**config.mk**
```make
export PLATFORM = ihp-sg13g2
export DESIGN_NAME = max_sweep_ctrl
export DESIGN_NICKNAME = d
export VERILOG_FILES = /design/src/rtl/max_sweep_ctrl.sv
export SDC_FILE = /design/constraint.sdc
export NUM_CORES = 1
export LEC_CHECK = 0
export ABC_AREA = 1
export BUFFER_PORTS_ARGS = -buffer_cell sg13g2_buf_2
export CAP_MARGIN = 20
export CORE_MARGIN = 20
export CORE_UTILIZATION = 25
export CTS_BUF_LIST = sg13g2_buf_16
export DETAILED_ROUTE_END_ITERATION = 16
export REMOVE_ABC_BUFFERS = 1
export SLEW_MARGIN = 10
export SYNTH_ARGS = -nofsm -noshare
export SYNTH_HDL_FRONTEND = slang
export SYNTH_SLANG_ARGS = --single-unit
```
**constraint.sdc**
```tcl
create_clock -name clk -period 3.4 [get_ports clk]
set_input_delay 0.68 -clock clk [delete_from_list [all_inputs] [get_ports clk]]
set_output_delay 0.68 -clock clk [all_outputs]
set_load 0.05 [all_outputs]
```
**src/rtl/max_sweep_ctrl.sv**
```systemverilog
// rtl/max_sweep_ctrl.sv - max-score sweep sequencing controller
//
// Purpose: for each alignment job, clear the max registers, then walk the
// score matrix tile by tile issuing steps to the PE array. wr_en_max is timed
// to PE output latency. After the pipe drains, the final max score and its
// coordinates are returned on a valid/ready result port.
//
// Ports:
//   clk, rst_n                   clock, asynchronous active-low reset
//   start, len_a, len_b          job start (IDLE only) and sequence lengths
//   busy                         high outside IDLE
//   step_valid/step_ready        step handshake, with tile_row_base/tile_col_base
//   max_clr, wr_en_max           max-register clear and write enable
//   max_score_in/row_in/col_in   current max-register contents
//   res_valid/res_ready          result handshake, with res_score/res_row/res_col
//
// Optional build macro MAX_EARLY_EXIT_EN adds the max_thresh input and the
// res_early output, which end a job early once the running max reaches the
// threshold.
module max_sweep_ctrl #(
  parameter int ROW_BITS_WIDTH = 8,
  parameter int COL_BITS_WIDTH = 8,
  parameter int SCORE_WIDTH    = 10,
  parameter int TILE_ROWS      = 16,
  parameter int TILE_COLS      = 4,
  parameter int PIPE_LAT       = 3
) (
  input  logic                      clk,
  input  logic                      rst_n,
  input  logic                      start,
  input  logic [ROW_BITS_WIDTH-1:0] len_a,
  input  logic [COL_BITS_WIDTH-1:0] len_b,
  output logic                      busy,
  output logic                      step_valid,
  input  logic                      step_ready,
  output logic [ROW_BITS_WIDTH-1:0] tile_row_base,
  output logic [COL_BITS_WIDTH-1:0] tile_col_base,
  output logic                      max_clr,
  output logic                      wr_en_max,
  input  logic [SCORE_WIDTH-1:0]    max_score_in,
  input  logic [ROW_BITS_WIDTH-1:0] max_row_in,
  input  logic [COL_BITS_WIDTH-1:0] max_col_in,
`ifdef MAX_EARLY_EXIT_EN
  input  logic [SCORE_WIDTH-1:0]    max_thresh,
  output logic                      res_early,
`endif
  output logic                      res_valid,
  input  logic                      res_ready,
  output logic [SCORE_WIDTH-1:0]    res_score,
  output logic [ROW_BITS_WIDTH-1:0] res_row,
  output logic [COL_BITS_WIDTH-1:0] res_col
);

  localparam int RSH = $clog2(TILE_ROWS);
  localparam int CSH = $clog2(TILE_COLS);
  localparam logic [ROW_BITS_WIDTH-1:0] ROW_MASK = ROW_BITS_WIDTH'(TILE_ROWS - 1);
  localparam logic [COL_BITS_WIDTH-1:0] COL_MASK = COL_BITS_WIDTH'(TILE_COLS - 1);
  localparam logic [ROW_BITS_WIDTH-1:0] ROW_ONE  = ROW_BITS_WIDTH'(1);
  localparam logic [COL_BITS_WIDTH-1:0] COL_ONE  = COL_BITS_WIDTH'(1);

  typedef enum logic [2:0] {S_IDLE, S_CLEAR, S_ISSUE, S_DRAIN, S_RESULT} state_t;

  state_t                    state_q, state_d;
  logic [ROW_BITS_WIDTH-1:0] nrt_q, nrt_d, row_tile_q, row_tile_d;
  logic [COL_BITS_WIDTH-1:0] nct_q, nct_d, col_tile_q, col_tile_d;
  logic [PIPE_LAT-1:0]       pipe_q, pipe_d;
  logic                      busy_q, busy_d, step_valid_q, step_valid_d;
  logic                      max_clr_q, max_clr_d, res_valid_q, res_valid_d;
  logic [SCORE_WIDTH-1:0]    res_score_q, res_score_d;
  logic [ROW_BITS_WIDTH-1:0] res_row_q, res_row_d;
  logic [COL_BITS_WIDTH-1:0] res_col_q, res_col_d;
  logic                      fire, last_tile, early_hit;
`ifdef MAX_EARLY_EXIT_EN
  logic [SCORE_WIDTH-1:0]    thresh_q, thresh_d;
  logic                      early_q, early_d;
`endif

  always_comb begin
    fire      = step_valid_q & step_ready;
    last_tile = (row_tile_q == nrt_q - ROW_ONE) && (col_tile_q == nct_q - COL_ONE);
    early_hit = 1'b0;
`ifdef MAX_EARLY_EXIT_EN
    early_hit = (thresh_q != '0) && (max_score_in >= thresh_q);
    thresh_d  = thresh_q;
    early_d   = early_q;
`endif
    state_d     = state_q;
    nrt_d       = nrt_q;
    nct_d       = nct_q;
    row_tile_d  = row_tile_q;
    col_tile_d  = col_tile_q;
    res_score_d = res_score_q;
    res_row_d   = res_row_q;
    res_col_d   = res_col_q;
    // pipe[0] takes this cycle's fire; each bit ages one cycle per clock.
    pipe_d      = (pipe_q << 1) | PIPE_LAT'(fire);

    case (state_q)
      S_IDLE: begin
        if (start) begin
          state_d    = S_CLEAR;
          // Ceiling division: whole tiles plus one if any remainder.
          nrt_d      = (len_a >> RSH) + ROW_BITS_WIDTH'(|(len_a & ROW_MASK));
          nct_d      = (len_b >> CSH) + COL_BITS_WIDTH'(|(len_b & COL_MASK));
          row_tile_d = '0;
          col_tile_d = '0;
`ifdef MAX_EARLY_EXIT_EN
          thresh_d   = max_thresh;
          early_d    = 1'b0;
`endif
        end
      end
      S_CLEAR: begin
        if (nrt_q == '0 || nct_q == '0) begin
          state_d     = S_RESULT;
          res_score_d = '0;
          res_row_d   = '0;
          res_col_d   = '0;
        end else begin
          state_d = S_ISSUE;
        end
      end
      S_ISSUE: begin
        if (fire) begin
          if (last_tile || early_hit) begin
            state_d = S_DRAIN;
`ifdef MAX_EARLY_EXIT_EN
            if (early_hit) early_d = 1'b1;
`endif
          end else if (col_tile_q == nct_q - COL_ONE) begin
            col_tile_d = '0;
            row_tile_d = row_tile_q + ROW_ONE;
          end else begin
            col_tile_d = col_tile_q + COL_ONE;
          end
        end
      end
      S_DRAIN: begin
        // Checked one cycle after the last wr_en_max, so the max registers
        // already hold the final values.
        if (pipe_q == '0) begin
          state_d     = S_RESULT;
          res_score_d = max_score_in;
          res_row_d   = max_row_in;
          res_col_d   = max_col_in;
        end
      end
      S_RESULT: begin
        if (res_ready) state_d = S_IDLE;
      end
      default: state_d = S_IDLE;
    endcase

    // Outputs are registered from the next state.
    busy_d       = (state_d != S_IDLE);
    step_valid_d = (state_d == S_ISSUE);
    max_clr_d    = (state_d == S_CLEAR);
    res_valid_d  = (state_d == S_RESULT);
  end

  always_ff @(posedge clk or negedge rst_n) begin
    if (!rst_n) begin
      state_q      <= S_IDLE;
      nrt_q        <= '0;
      nct_q        <= '0;
      row_tile_q   <= '0;
      col_tile_q   <= '0;
      pipe_q       <= '0;
      busy_q       <= 1'b0;
      step_valid_q <= 1'b0;
      max_clr_q    <= 1'b0;
      res_valid_q  <= 1'b0;
      res_score_q  <= '0;
      res_row_q    <= '0;
      res_col_q    <= '0;
`ifdef MAX_EARLY_EXIT_EN
      thresh_q     <= '0;
      early_q      <= 1'b0;
`endif
    end else begin
      state_q      <= state_d;
      nrt_q        <= nrt_d;
      nct_q        <= nct_d;
      row_tile_q   <= row_tile_d;
      col_tile_q   <= col_tile_d;
      pipe_q       <= pipe_d;
      busy_q       <= busy_d;
      step_valid_q <= step_valid_d;
      max_clr_q    <= max_clr_d;
      res_valid_q  <= res_valid_d;
      res_score_q  <= res_score_d;
      res_row_q    <= res_row_d;
      res_col_q    <= res_col_d;
`ifdef MAX_EARLY_EXIT_EN
      thresh_q     <= thresh_d;
      early_q      <= early_d;
`endif
    end
  end

  assign busy          = busy_q;
  assign step_valid    = step_valid_q;
  assign tile_row_base = row_tile_q << RSH;
  assign tile_col_base = col_tile_q << CSH;
  assign max_clr       = max_clr_q;
  assign wr_en_max     = pipe_q[PIPE_LAT-1];
  assign res_valid     = res_valid_q;
  assign res_score     = res_score_q;
  assign res_row       = res_row_q;
  assign res_col       = res_col_q;
`ifdef MAX_EARLY_EXIT_EN
  assign res_early     = early_q;
`endif

endmodule
```
### Word level (Yosys, flattened, before mapping)

Cells that the tools add are included.

| cells by class | value |
|---|---|
| add/subtract/negate cells | 6 |
| equality and inequality tests | 15 |
| muxes and demuxes | 24 |
| bitwise logic cells | 2 |
| reduce and logical (&&, ||, !) cells | 15 |

Operators with widths:

| cell | number |
|---|---|
| 8-bit two-way mux | 10 |
| 8-bit one-hot mux with 2 select lines | 4 |
| 10-bit two-way mux | 2 |
| 10-bit one-hot mux with 2 select lines | 1 |
| 3-bit two-way mux | 6 |
| 8-bit by 1-bit adder with 8-bit output, second input constant | 2 |
| 8-bit equality test | 2 |
| 8-bit zero test | 2 |
| 8-bit by 1-bit subtractor with 8-bit output, second input constant | 2 |
| 3-bit one-hot mux with 5 select lines | 1 |
| 2-bit != test, second input constant | 6 |
| 3-bit by 2-bit equality test with 1-bit output, second input constant | 3 |
| 6-bit by 1-bit adder with 7-bit output | 1 |
| 3-bit by 1-bit equality test with 1-bit output, second input constant | 2 |
| 3-bit equality test, second input constant | 2 |
| 3-bit zero test | 2 |
| 4-bit by 1-bit adder with 5-bit output | 1 |
| 5-bit AND reduction | 1 |
| 4-bit AND reduction | 1 |
| 2-bit nonzero test | 2 |
| 4-bit OR reduction | 1 |
| 3-bit by 1-bit bitwise OR with 3-bit output | 1 |
| 3-bit AND reduction | 1 |
| 3-bit nonzero test | 1 |
| other kinds (5) | 5 |

| storage, ports and cells | value |
|---|---|
| register bits after elaboration | 68 |
| input port bits | 47 |
| output and inout port bits | 47 |
| word-level logic and storage cells | 75 |

### Longest topological paths before layout

Gate-level depths: netlist of the first run.

| depth | value |
|---|---|
| depth in word-level cells | 7 |
| gate-level depth with buffers | 15 |
| depth with buffers taken out | 13 |

### Least setup slack after synthesis of the first run

OpenSTA, ideal clock, no wires.

| timing path | value |
|---|---|
| path kind | input to register |
| start point | input len_b[0] |
| end point | register nct_q[5] |
| library setup time | 0.123 ns |
| data arrival time | 1.368 ns |
| data required time | 3.277 ns |
| slack | 1.908 ns |
| stages | 11 |
| buffers on the path | 0 |
| cell sequence | o21ai_1 nor2_1 inv_1 nor2_1 inv_1 nor2_1 inv_1 nor2b_1 a21oi_1 o21ai_1 o21ai_1 |

| on the way | value |
|---|---|
| longest elaborated chain between the ends | 2 |

RTL lines:

| item | RTL line | text |
|---|---|---|
| start, declared | 32 | `input logic [COL_BITS_WIDTH-1:0] len_b,` |
| 2-bit OR reduction | 104 | `nct_d = (len_b >> CSH) + COL_BITS_WIDTH'(\|(len_b & COL_MASK));` |
| 6-bit by 1-bit adder with 7-bit output | 104 |  |
| end signal, assigned | 183 | `nct_q <= nct_d;` |
| end, declared | 65 | `logic [COL_BITS_WIDTH-1:0] nct_q, nct_d, col_tile_q, col_tile_d;` |

Every way passes these cells.
A chain may end at the register's enable or synchronous reset.

### Worst setup path in the final report of the first run

| timing path | value |
|---|---|
| start point | register nct_q[1] |
| end point | register res_score_q[6], in the netlist res_score[6] |

| on the way | value |
|---|---|
| longest elaborated chain between the ends | 4 |

RTL lines:

| item | RTL line | text |
|---|---|---|
| 8-bit zero test | 114 | `if (nrt_q == '0 \|\| nct_q == '0) begin` |
| 1-bit logical OR | 114 |  |
| 2-bit != test (no line) | n/a |  |
| 3-bit AND reduction (no line) | n/a |  |
| end signal, assigned | 191 | `res_score_q <= res_score_d;` |
| end, declared | 69 | `logic [SCORE_WIDTH-1:0] res_score_q, res_score_d;` |

Every way passes these cells.

==> summary.txt, run 1 <==
Outcome
  • Status: finished, violations left
  • Violated checks: fanout limit

Global routing
  • Metal3 global-route usage: a little under 7%
  • Vias in the first global route: 3120
  • Metal2 usage: between 10% and 20%
  • Grt total ovfl: 0
  • Busiest grt layer: Metal2
  • Gr usage total: 4.52%
  • Largest net degree at the start of global routing: 17
  • GR Util Metal4: 0%
  • First-pass GRT wire length: 20400 microns
  • Initial antenna violation count: 0

Clock network
  • Clock Path Buffers: 2
  • Skew-Pair Late Insertion Delay: about 210 ps
  • Setup bufs post-CTS: 0
  • H-tree Lvls: 4
  • Post_cts resized: 0
  • CTS Hold Bufs: 0
  • CTS root buf: buf_16
  • CTS Buf Count: 17
  • CTS tree: done
  • Clock Sink Count: 63
  • Clk pin slew, worst setup/hold paths: 20 ps

STA
  • Max-Slew Margin vs Limit: between 80% and 90%
  • Final Max Tran Viols: 0
  • Final Hold Fails: 0
  • Setup tns final: 0 ps
  • RSZ-0062 raised after global routing: no
  • Tcrit/Tclk final: around 57%
  • # setup viols final: 0
  • Least-Margin Pin Slew: 347 ps
  • Max-fanout violation count: 1
  • Final Critical Period: between 1500 and 2000 ps
  • Clock Skew: 3.55 ps
  • Fmax: between 500 and 600 MHz

Pwr
  • Peak VDD IR: about 7.5 mV
  • Pleak: between 1000 and 1500 nW
  • Clock share of power: 29.1%
  • PD cells: 426 nW/um^2
  • Sw frac: between 30% and 40%
  • Psw: around 0.0011 W
  • Logic pwr share: between 20% and 30%
  • Seq pwr share: 41.0%
  • P_int: between 0.002 and 0.0025 W

Floorplanning
  • DIE WIDTH: between 200 and 250 microns
  • Initial Util: a little over a quarter
  • Core area: between 20000 and 25000 sq um
  • Cell Rows: between 40 and 50
  • Well-Tap Cells: 0
  • Die area: between 40000 and 50000 sq um
  • Die height: roughly 200 microns
  • I/O pin cnt: 94

Yosys
  • Mux contribution to synthesized area: 0%
  • Syn. warnings: 1
  • Leading area contributor after synthesis: dfrbpq_1
  • Top cells by count, synth: 85 x nand2_1, 74 x inv_1, 63 x dfrbpq_1
  • Area contributors post-synth: dfrbpq_1 48%, nand2_1 9.5%, nand3_1 7.7%
  • Largest family of logic cells by synthesized area: simple AND/OR/NAND/NOR gates
  • Post-synthesis compound-gate area fraction: about 8.9%
  • FF+latch count, synth: 63
  • Main synth FF type: dfrbpq_1
  • Mean post-synth cell area: roughly 14 sq um
  • Netlist cell types: 28
  • Synth Instances: between 400 and 500
  • Mapped cell area: ~6500 sq um
  • Top cell type's share of synthesized area: between 40% and 50%
  • Post-synthesis simple-gate area fraction: between 20% and 30%
  • Most frequent cell after synthesis: nand2_1
  • Seq/Total Area, Yosys: a little under half
  • XOR/XNOR Fraction of Synth Area: around 3.1%

Layout
  • Final design utilization: around a third
  • Final non-filler cell total: 583
  • P&R area growth vs syn: 23.2%
  • ANT cells: 0
  • Layout cell share with drive strength beyond 1: a little over a fifth
  • # fillers: 1689
  • Post-layout nets: around 630

Worst setup path
  • RR Startpoint: nct_q[1]$_DFFE_PN0P_
  • Reg2Reg Capture Point: res_score[6]$_DFFE_PN0P_
  • Worst setup path endpoint: res_score[6]$_DFFE_PN0P_
  • Endpoint class of the critical path: flip-flop
  • Worst setup SP type: flip-flop
  • Data required, critical path: about 3500 ps
  • Reg2reg path depth: 12
  • Worst EP arrival: between 2000 and 2500 ps
  • CP Launch Point: nct_q[1]$_DFFE_PN0P_
  • R2R setup slack: approximately 1500 ps
  • Crit path kind: flip-flop to flip-flop
  • Crit Path Max Fanout: 8

Place
  • Placed cell count: about 570
  • GP Congestion: slightly above 0.5
  • I/O Buffers: 87
  • Post-DP HPWL: ~11000 microns

Worst hold path
  • Hold WC Path Type: flip-flop to flip-flop

Route
  • Antenna Nets Post-Route: 0
  • Initial drt markers: about 90
  • Final wirelength: ~13000 microns
  • Via-per-instance ratio: 5.33
  • DRC: 0
  • Wire length per cell: about 23 microns
  • Via count: 3108
  • Initial DRT Pass Iterations: 4

Flow run
  • Max_cap viols: 0
-- placed cells by master, fill, tap and decap left out, types with 3 or more instances in the layout --
cell	synthesis	routed
buf_1	20	28
nor3_1	12	12
nor2_1	41	41
buf_16	1	17
o21ai_1	48	48
nand2_1	85	85
nand4_1	4	4
tielo	1	6
xnor2_1	11	11
nand2_2	8	8
nand3_1	55	55
nor2_2	5	5
inv_1	74	75
nor2b_1	7	7
nor4_1	3	3
buf_2	6	87
xor2_1	3	3
a21oi_1	14	14
dfrbpq_1	63	63
-- power groups by stage --
stage	registers (W)	logic [W]	clock network (W)
4_1_cts	0.00140	0.00103	0.00101
2_1_floorplan	0.00159	0.000520	0
3_5_place_dp	0.00141	0.00102	0
3_3_place_gp	0.00140	0.00102	0
5_1_grt	0.00142	0.00113	0.00104
6_report	0.00140	0.00102	0.000991
-- cells by family (layout without fill, tap and decap cells) --
family / after synthesis / count (layout)
AOI/OAI and AO/OA: 63 / 63
xor gates and xnor gates: 14 / 14
buffers and inverters: 106 / 209
DFF: 63 / 63
other: 1 / 6
and+or+nand+nor: 228 / 228
-- flip-flops by register name, indices dropped and copies added, names as in the netlist --
register and count:
busy 1, col_tile_q 8, max_clr 1, nct_q 7, nrt_q 5, pipe_q 3
res_col 8, res_row 8, res_score 10, res_valid 1, row_tile_q 8, state_q 2
step_valid 1
-- critical path, cell delays in order, from the launching register on --
cell,delay [ps]
dfrbpq_1,210
nor2_2,120
nand3_1,170
nor2_2,100
nand3_1,140
inv_1,60
nor4_1,70
nor2_1,210
buf_1,210
buf_1,190
buf_1,170
nand3_1,90
o21ai_1,60
-- through the flow --
stage / hold slack (ps) / power [W] / setup WS [ps] / instance area [sq um]
floorplan: 193 / 0.00211 / 1210 / 6230
global placement: 198 / 0.00242 / 1510 / 7220
finish: 203 / 0.00341 / 1470 / 8000
detailed placement: 199 / 0.00243 / 1470 / 7220
global route: 208 / 0.00358 / 1210 / 8000
CTS: 198 / 0.00343 / 1460 / 8000
-- area by class of cell --
cell class	instances	area, sq um	area share [%]
inverter	76	417	5.22
multi-input combinational	305	2690	33.6
tie	6	43.5	0.544
sequential	63	3090	38.6
clock inverter	1	5.44	0.0680
clock buffer	17	771	9.64
timing repair buffer	115	992	12.4
-- per-layer routing --
metal   vias up  wire [microns]
Metal5        -               0
Metal4        0             120
Metal3       16            5410
Metal2     1334            7860
Metal1     1758               -
-- how the worst min path moves through the flow --
stage	start	endpoint	slack (ps)	depth (start not counted)
floorplan	pipe_q[1]$_DFF_PN0_	pipe_q[2]$_DFF_PN0_	190	0
global route	pipe_q[0]$_DFF_PN0_	pipe_q[1]$_DFF_PN0_	210	0
global placement	pipe_q[0]$_DFF_PN0_	pipe_q[1]$_DFF_PN0_	200	0
CTS	pipe_q[0]$_DFF_PN0_	pipe_q[1]$_DFF_PN0_	200	0
finish	pipe_q[0]$_DFF_PN0_	pipe_q[1]$_DFF_PN0_	200	0
detailed placement	pipe_q[0]$_DFF_PN0_	pipe_q[1]$_DFF_PN0_	200	0
No activity file was read; power rests on OpenSTA's default activity.
==> inputs of run 2 (changes only) <==
ABC_AREA = 0   (was 1)
clock period = 1.8 ns   (was 3.4 ns; I/O delays follow)
==> run 2 against run 1 <==
  * The run still ends with fanout limit unresolved
  * Combinational power rose by 95%
  * Clock skew rose by 9.4 ps
  * Sequential cell count did not move
  * Critical endpoint is now row_tile_q[0]$_DFFE_PN0P_
  * Highest routed layer unchanged
==> summary.txt, run 2 <==
Pwr
  • Pleak: 1090 nW
  • Seq pwr share: a little over two fifths
  • PD cells: roughly 860 nW/um^2
  • Psw: between 0.002 and 0.0025 W
  • Peak VDD IR: just under 9 mV
  • Logic pwr share: 29.7%
  • Sw frac: 30.9%
  • Clock share of power: ~28%
  • P_int: roughly 0.0046 W

Floorplanning
  • Core area: around 24000 sq um
  • Initial Util: 25.6%
  • Well-Tap Cells: 0
  • Die area: just under 40000 sq um
  • Cell Rows: 41
  • I/O pin cnt: between 90 and 100
  • Die height: just under 200 microns
  • DIE WIDTH: 198 microns

Worst setup path
  • Most frequent CP cell: nor4_2
  • Endpoint class of the critical path: flip-flop
  • WP buf/inv: 1
  • Worst EP arrival: roughly 1700 ps
  • Critical path, cell by cell: nor4_2, and3_1, a221oi_1, nor4_2, buf_1, nand2b_2, nand2b_1, mux2_1
  • Data required, critical path: 1890 ps
  • CP max stage delay: about 240 ps
  • Crit Path Max Fanout: 8
  • R2R setup slack: between 200 and 250 ps
  • Slowest CP cell: nor4_2
  • Worst setup SP type: flip-flop
  • Crit path kind: flip-flop to flip-flop
  • Cell family contributing the most delay on the critical path: simple AND/OR/NAND/NOR gates

Clock network
  • Clk pin slew, worst setup/hold paths: about 20 ps
  • CTS root buf: buf_16
  • Setup bufs post-CTS: 0
  • CTS tree: done
  • CTS Hold Bufs: 0
  • Post_cts resized: 0
  • CTS Buf Count: 17
  • Skew-Pair Late Insertion Delay: between 200 and 250 ps
  • Clock Sink Count: 63
  • Clock Path Buffers: 2
  • H-tree Lvls: 4

Route
  • Antenna Nets Post-Route: 0
  • Wire length per cell: 26.0 microns
  • DRC: 0
  • Initial drt markers: 129
  • Via count: 2973
  • Initial DRT Pass Iterations: 4
  • Final wirelength: between 10000 and 15000 microns
  • Via-per-instance ratio: between 5 and 6

Layout
  • Final non-filler cell total: between 500 and 600
  • ANT cells: 0
  • Most frequent cells in the layout: 91 x buf_2, 85 x nand2_1, 63 x dfrbpq_1
  • Final design utilization: 32.0%
  • Post-layout nets: about 560
  • Layout cell share with drive strength beyond 1: 23.2%
  • Commonest non-fill, non-tap cell in the layout: buf_2
  • P&R area growth vs syn: 24.9%
  • Max reg flops: 10

Global routing
  • Largest net degree at the start of global routing: 17
  • Initial antenna violation count: 0
  • Gr usage total: ~4.6%
  • Grt total ovfl: 0
  • Vias in the first global route: approximately 3100
  • First-pass GRT wire length: a little over 20000 microns

Place
  • Post-DP HPWL: between 10000 and 15000 microns
  • I/O Buffers: 87
  • Post-Place Setup Slack: about 230 ps
  • Placed cell count: 491
  • GP Congestion: ~0.54

STA
  • Final Hold Fails: 0
  • Max-Slew Margin vs Limit: roughly nine tenths
  • # setup viols final: 0
  • Clock Skew: 12.9 ps
  • Least-Margin Pin Slew: approximately 250 ps
  • Final Max Tran Viols: 0
  • Final Critical Period: around 1600 ps
  • Fmax: approximately 630 MHz
  • Setup tns final: 0 ps
  • Setup ws final: between 200 and 250 ps
  • RSZ-0062 raised after global routing: no
  • Hold Slack: roughly 200 ps
  • Max-fanout violation count: 1
  • Tcrit/Tclk final: between 80 and 90%

Yosys
  • Top cell type's share of synthesized area: between 40% and 50%
  • Netlist cell types: 33
  • Seq/Total Area, Yosys: 49.3%
  • Top cells by count, synth: 85 x nand2_1, 63 x dfrbpq_1, 50 x o21ai_1
  • Most frequent cell after synthesis: nand2_1
  • Area contributors post-synth: dfrbpq_1 49%, nand2_1 9.9%, o21ai_1 7.2%
  • Synth Instances: a little under 400
  • Syn. warnings: 1
  • FF+latch count, synth: 63
  • Mean post-synth cell area: 15.7 sq um
  • Mapped cell area: roughly 6300 sq um
  • Main synth FF type: dfrbpq_1
  • Leading area contributor after synthesis: dfrbpq_1

Worst hold path
  • Hold WC Path Type: flip-flop to flip-flop

Flow run
  • Max_cap viols: 0

Outcome
  • Status: finished, violations left
  • Violated checks: fanout limit
-- run 2: layer usage --
metal	wire, microns	global-route usage [%]	vias to the layer above
Metal5	0	0	-
Metal4	150	0	0
Metal3	6550	8.15	40
Metal2	6520	10.4	1332
Metal1	-	-	1601
-- run 2: layout make-up --
| type | count | area (sq um) |
|---|---|---|
| flip-flops and latches | 63 | 3090 |
| clock inverters | 1 | 5.44 |
| inverters | 9 | 50.8 |
| multi-input cells | 292 | 2810 |
| repair buffers | 121 | 1060 |
| clock buffers | 17 | 771 |
| fillers | 1595 | 16700 |
| tie cells | 6 | 43.5 |
-- run 2: path summary, 6_finish.rpt --
path,startpoint,endpoint,cells after the start
setup / recovery,nct_q[0]$_DFFE_PN0P_,row_tile_q[0]$_DFFE_PN0P_,8
hold / removal,pipe_q[1]$_DFF_PN0_,pipe_q[2]$_DFF_PN0_,0
setup reg to reg,nct_q[0]$_DFFE_PN0P_,row_tile_q[0]$_DFFE_PN0P_,8
hold reg to reg,pipe_q[1]$_DFF_PN0_,pipe_q[2]$_DFF_PN0_,0
max in group asynchronous,rst_n,col_tile_q[0]$_DFFE_PN0P_,3
min in group asynchronous,rst_n,col_tile_q[4]$_DFFE_PN0P_,1
-- run 2: logic make-up after synthesis --
logic type,after synthesis,synth area share [%]
simple gates,180,25.0
buf+inv,42,5.80
xor+xnor,16,3.71
other cells,1,0.116
compound gates,92,14.9
mux,4,1.16
flops,63,49.3
-- run 2: worst register-to-register path: stages, from the launching register on --
cell and delay, ps:
dfrbpq_1 210, nor4_2 240, and3_1 170, a221oi_1 80, nor4_2 170, buf_1 210
nand2b_2 180, nand2b_1 80, mux2_1 110
-- run 2: power by group through the flow --
stage	registers [W]	clock network [W]	logic [W]
after global placement	0.00284	0	0.00196
after CTS	0.00285	0.00189	0.00201
after detailed placement	0.00286	0	0.00199
after global routing	0.00289	0.00195	0.00217
after floorplan	0.00332	0	0.000843
final	0.00284	0.00186	0.00199
-- run 2: per-stage QoR --
| step | power (W) | instance area, sq um |
|---|---|---|
| 6_report | 0.00669 | 7820 |
| 5_1_grt | 0.00701 | 7820 |
| 4_1_cts | 0.00674 | 7820 |
| 3_5_place_dp | 0.00485 | 7040 |
| 3_3_place_gp | 0.00480 | 7040 |
| 2_1_floorplan | 0.00416 | 5990 |
==> inputs of run 3 (changes only) <==
CORE_ASPECT_RATIO = 1.75   (was not set)
PLACE_DENSITY = 0.39   (was not set)
==> run 3 against run 2 <==
  * The run still ends with fanout limit unresolved
  * Worst hold slack better by 9.1 ps
  * Sequential cell count stayed put
  * Non-clock buffer count is 6 higher
  * Combinational power increased by 2%
  * Fmax shrank 1.8%
  * Global-route usage increased by 0.54 points
  * First-iteration DRC count is 34% lower
  * Sequential power about the same
  * Utilization is 0.34 points higher
  * Highest routed layer unchanged
==> summary.txt, run 3 (same netlist as run 2, synthesis figures left out) <==
Layout
  • ANT cells: 0
  • Post-layout nets: roughly 560
  • Max reg flops: 10
  • Layout cell share with drive strength beyond 1: about 22%
  • Most frequent cells in the layout: 90 x buf_2, 85 x nand2_1, 63 x dfrbpq_1
  • Final non-filler cell total: roughly 520
  • P&R area growth vs syn: 25.3%
  • Commonest non-fill, non-tap cell in the layout: buf_2

STA
  • Final Hold Fails: 0
  • Fmax: a little over 600 MHz
  • Setup ws final: 196 ps
  • RSZ-0062 raised after global routing: no
  • Clock Skew: ~3.3 ps
  • # setup viols final: 0
  • Tcrit/Tclk final: roughly 89%
  • Least-Margin Pin Slew: roughly 280 ps
  • Setup tns final: 0 ps
  • Final Max Tran Viols: 0
  • Final Critical Period: approximately 1600 ps
  • Max-Slew Margin vs Limit: 88.7%
  • Max-fanout violation count: 1

Worst setup path
  • Data required, critical path: roughly 1900 ps
  • Crit path kind: flip-flop to flip-flop
  • Crit Path Max Fanout: 8
  • Endpoint class of the critical path: flip-flop
  • Critical path, cell by cell: nor4_2, and3_1, a221oi_1, nor4_2, and3_1, and2_2, a21o_1
  • Slowest CP cell: nor4_2
  • CP max stage delay: about 250 ps
  • Worst EP arrival: between 1500 and 2000 ps
  • Worst setup SP type: flip-flop

Place
  • Placed cell count: 497
  • Post-DP HPWL: ~12000 microns
  • Post-Place Setup Slack: ~190 ps
  • GP Congestion: about 0.55
  • I/O Buffers: 87

Global routing
  • Initial antenna violation count: 0
  • Largest net degree at the start of global routing: 17
  • Vias in the first global route: 3162
  • First-pass GRT wire length: ~22000 microns
  • Gr usage total: under 10%
  • Grt total ovfl: 0

Pwr
  • Sw frac: a little under a third
  • Pleak: between 1000 and 1500 nW
  • Seq pwr share: roughly two fifths
  • Peak VDD IR: between 6 and 7 mV
  • P_int: roughly 0.0046 W
  • Psw: approximately 0.0021 W
  • PD cells: 859 nW/um^2
  • Clock share of power: 28.1%
  • Logic pwr share: 30.1%
  • Power, Total: about 0.0067 W

Route
  • Antenna Nets Post-Route: 0
  • Initial DRT Pass Iterations: 4
  • DRC: 0
  • Final wirelength: between 10000 and 15000 microns
  • Via count: roughly 3000
  • Wire length per cell: roughly 29 microns
  • Via-per-instance ratio: around 5.9
  • Initial drt markers: 85

Clock network
  • CTS tree: done
  • Post_cts resized: 0
  • Clock Path Buffers: 2
  • CTS root buf: buf_16
  • Skew-Pair Late Insertion Delay: 210 ps
  • CTS Buf Count: 17
  • Clock Sink Count: 63
  • H-tree Lvls: 4
  • Clk pin slew, worst setup/hold paths: about 20 ps
  • CTS Hold Bufs: 0
  • Setup bufs post-CTS: 0

Floorplanning
  • Die height: 249 microns
  • Core area: between 20000 and 25000 sq um
  • Well-Tap Cells: 0
  • DIE WIDTH: 160 microns
  • Die area: about 40000 sq um
  • Initial Util: 25.8%
  • I/O pin cnt: 94
  • Cell Rows: 54

Outcome
  • Status: finished, violations left
  • Violated checks: fanout limit

Flow run
  • Max_cap viols: 0

Worst hold path
  • Hold WC Path Type: flip-flop to flip-flop
[run 3: worst max-delay path, delay by kind of cell (launching register included)]
family	cells	cell delay, ps
AND/OR/NAND/NOR	5	1060
AO/OA/AOI/OAI	2	210
flip-flops	1	210
[run 3: power groups by stage]
stage	Sequential (W)	Combinational (W)	Clock, W
after global routing	0.00288	0.00222	0.00198
after floorplan	0.00332	0.000843	0
after CTS	0.00283	0.00206	0.00192
final	0.00282	0.00203	0.00189
after global placement	0.00284	0.00205	0
after detailed placement	0.00285	0.00206	0
[run 3: metal layers]
layer	track usage (%)	vias up	routed length, microns
Metal2	13.1	1403	8080
Metal4	0.0691	0	195
Metal3	7.94	33	6550
Metal5	0	-	0
Metal1	-	1618	-
[run 3: through the flow]
stage / util [%] / cell area, sq um / hold slack [ps]
CTS: 32.3 / 7850 / 201
global placement: 29.1 / 7070 / 198
global route: 32.3 / 7850 / 205
floorplan: - / 5990 / 193
detailed placement: 29.1 / 7070 / 197
finish: 32.3 / 7850 / 207
[run 3: cell type report]
cell class,instances,area (sq um)
clock inverter,1,5.44
inverter,9,50.8
fill,1644,16500
multi-input combinational,292,2810
tie,6,43.5
sequential,63,3090
clock buffer,17,771
timing repair buffer,127,1090
[run 3: final timing paths]
path | from | end | slack, ps | cells after the start
setup reg to reg | nct_q[0]$_DFFE_PN0P_ | row_tile_q[6]$_DFFE_PN0P_ | 200 | 7
min in group asynchronous | rst_n | res_row[2]$_DFFE_PN0P_ | 410 | 1
hold reg to reg | pipe_q[1]$_DFF_PN0_ | pipe_q[2]$_DFF_PN0_ | 210 | 0
hold / removal | pipe_q[1]$_DFF_PN0_ | pipe_q[2]$_DFF_PN0_ | 210 | 0
setup / recovery | nct_q[0]$_DFFE_PN0P_ | row_tile_q[6]$_DFFE_PN0P_ | 200 | 7
max in group asynchronous | rst_n | row_tile_q[6]$_DFFE_PN0P_ | 910 | 3
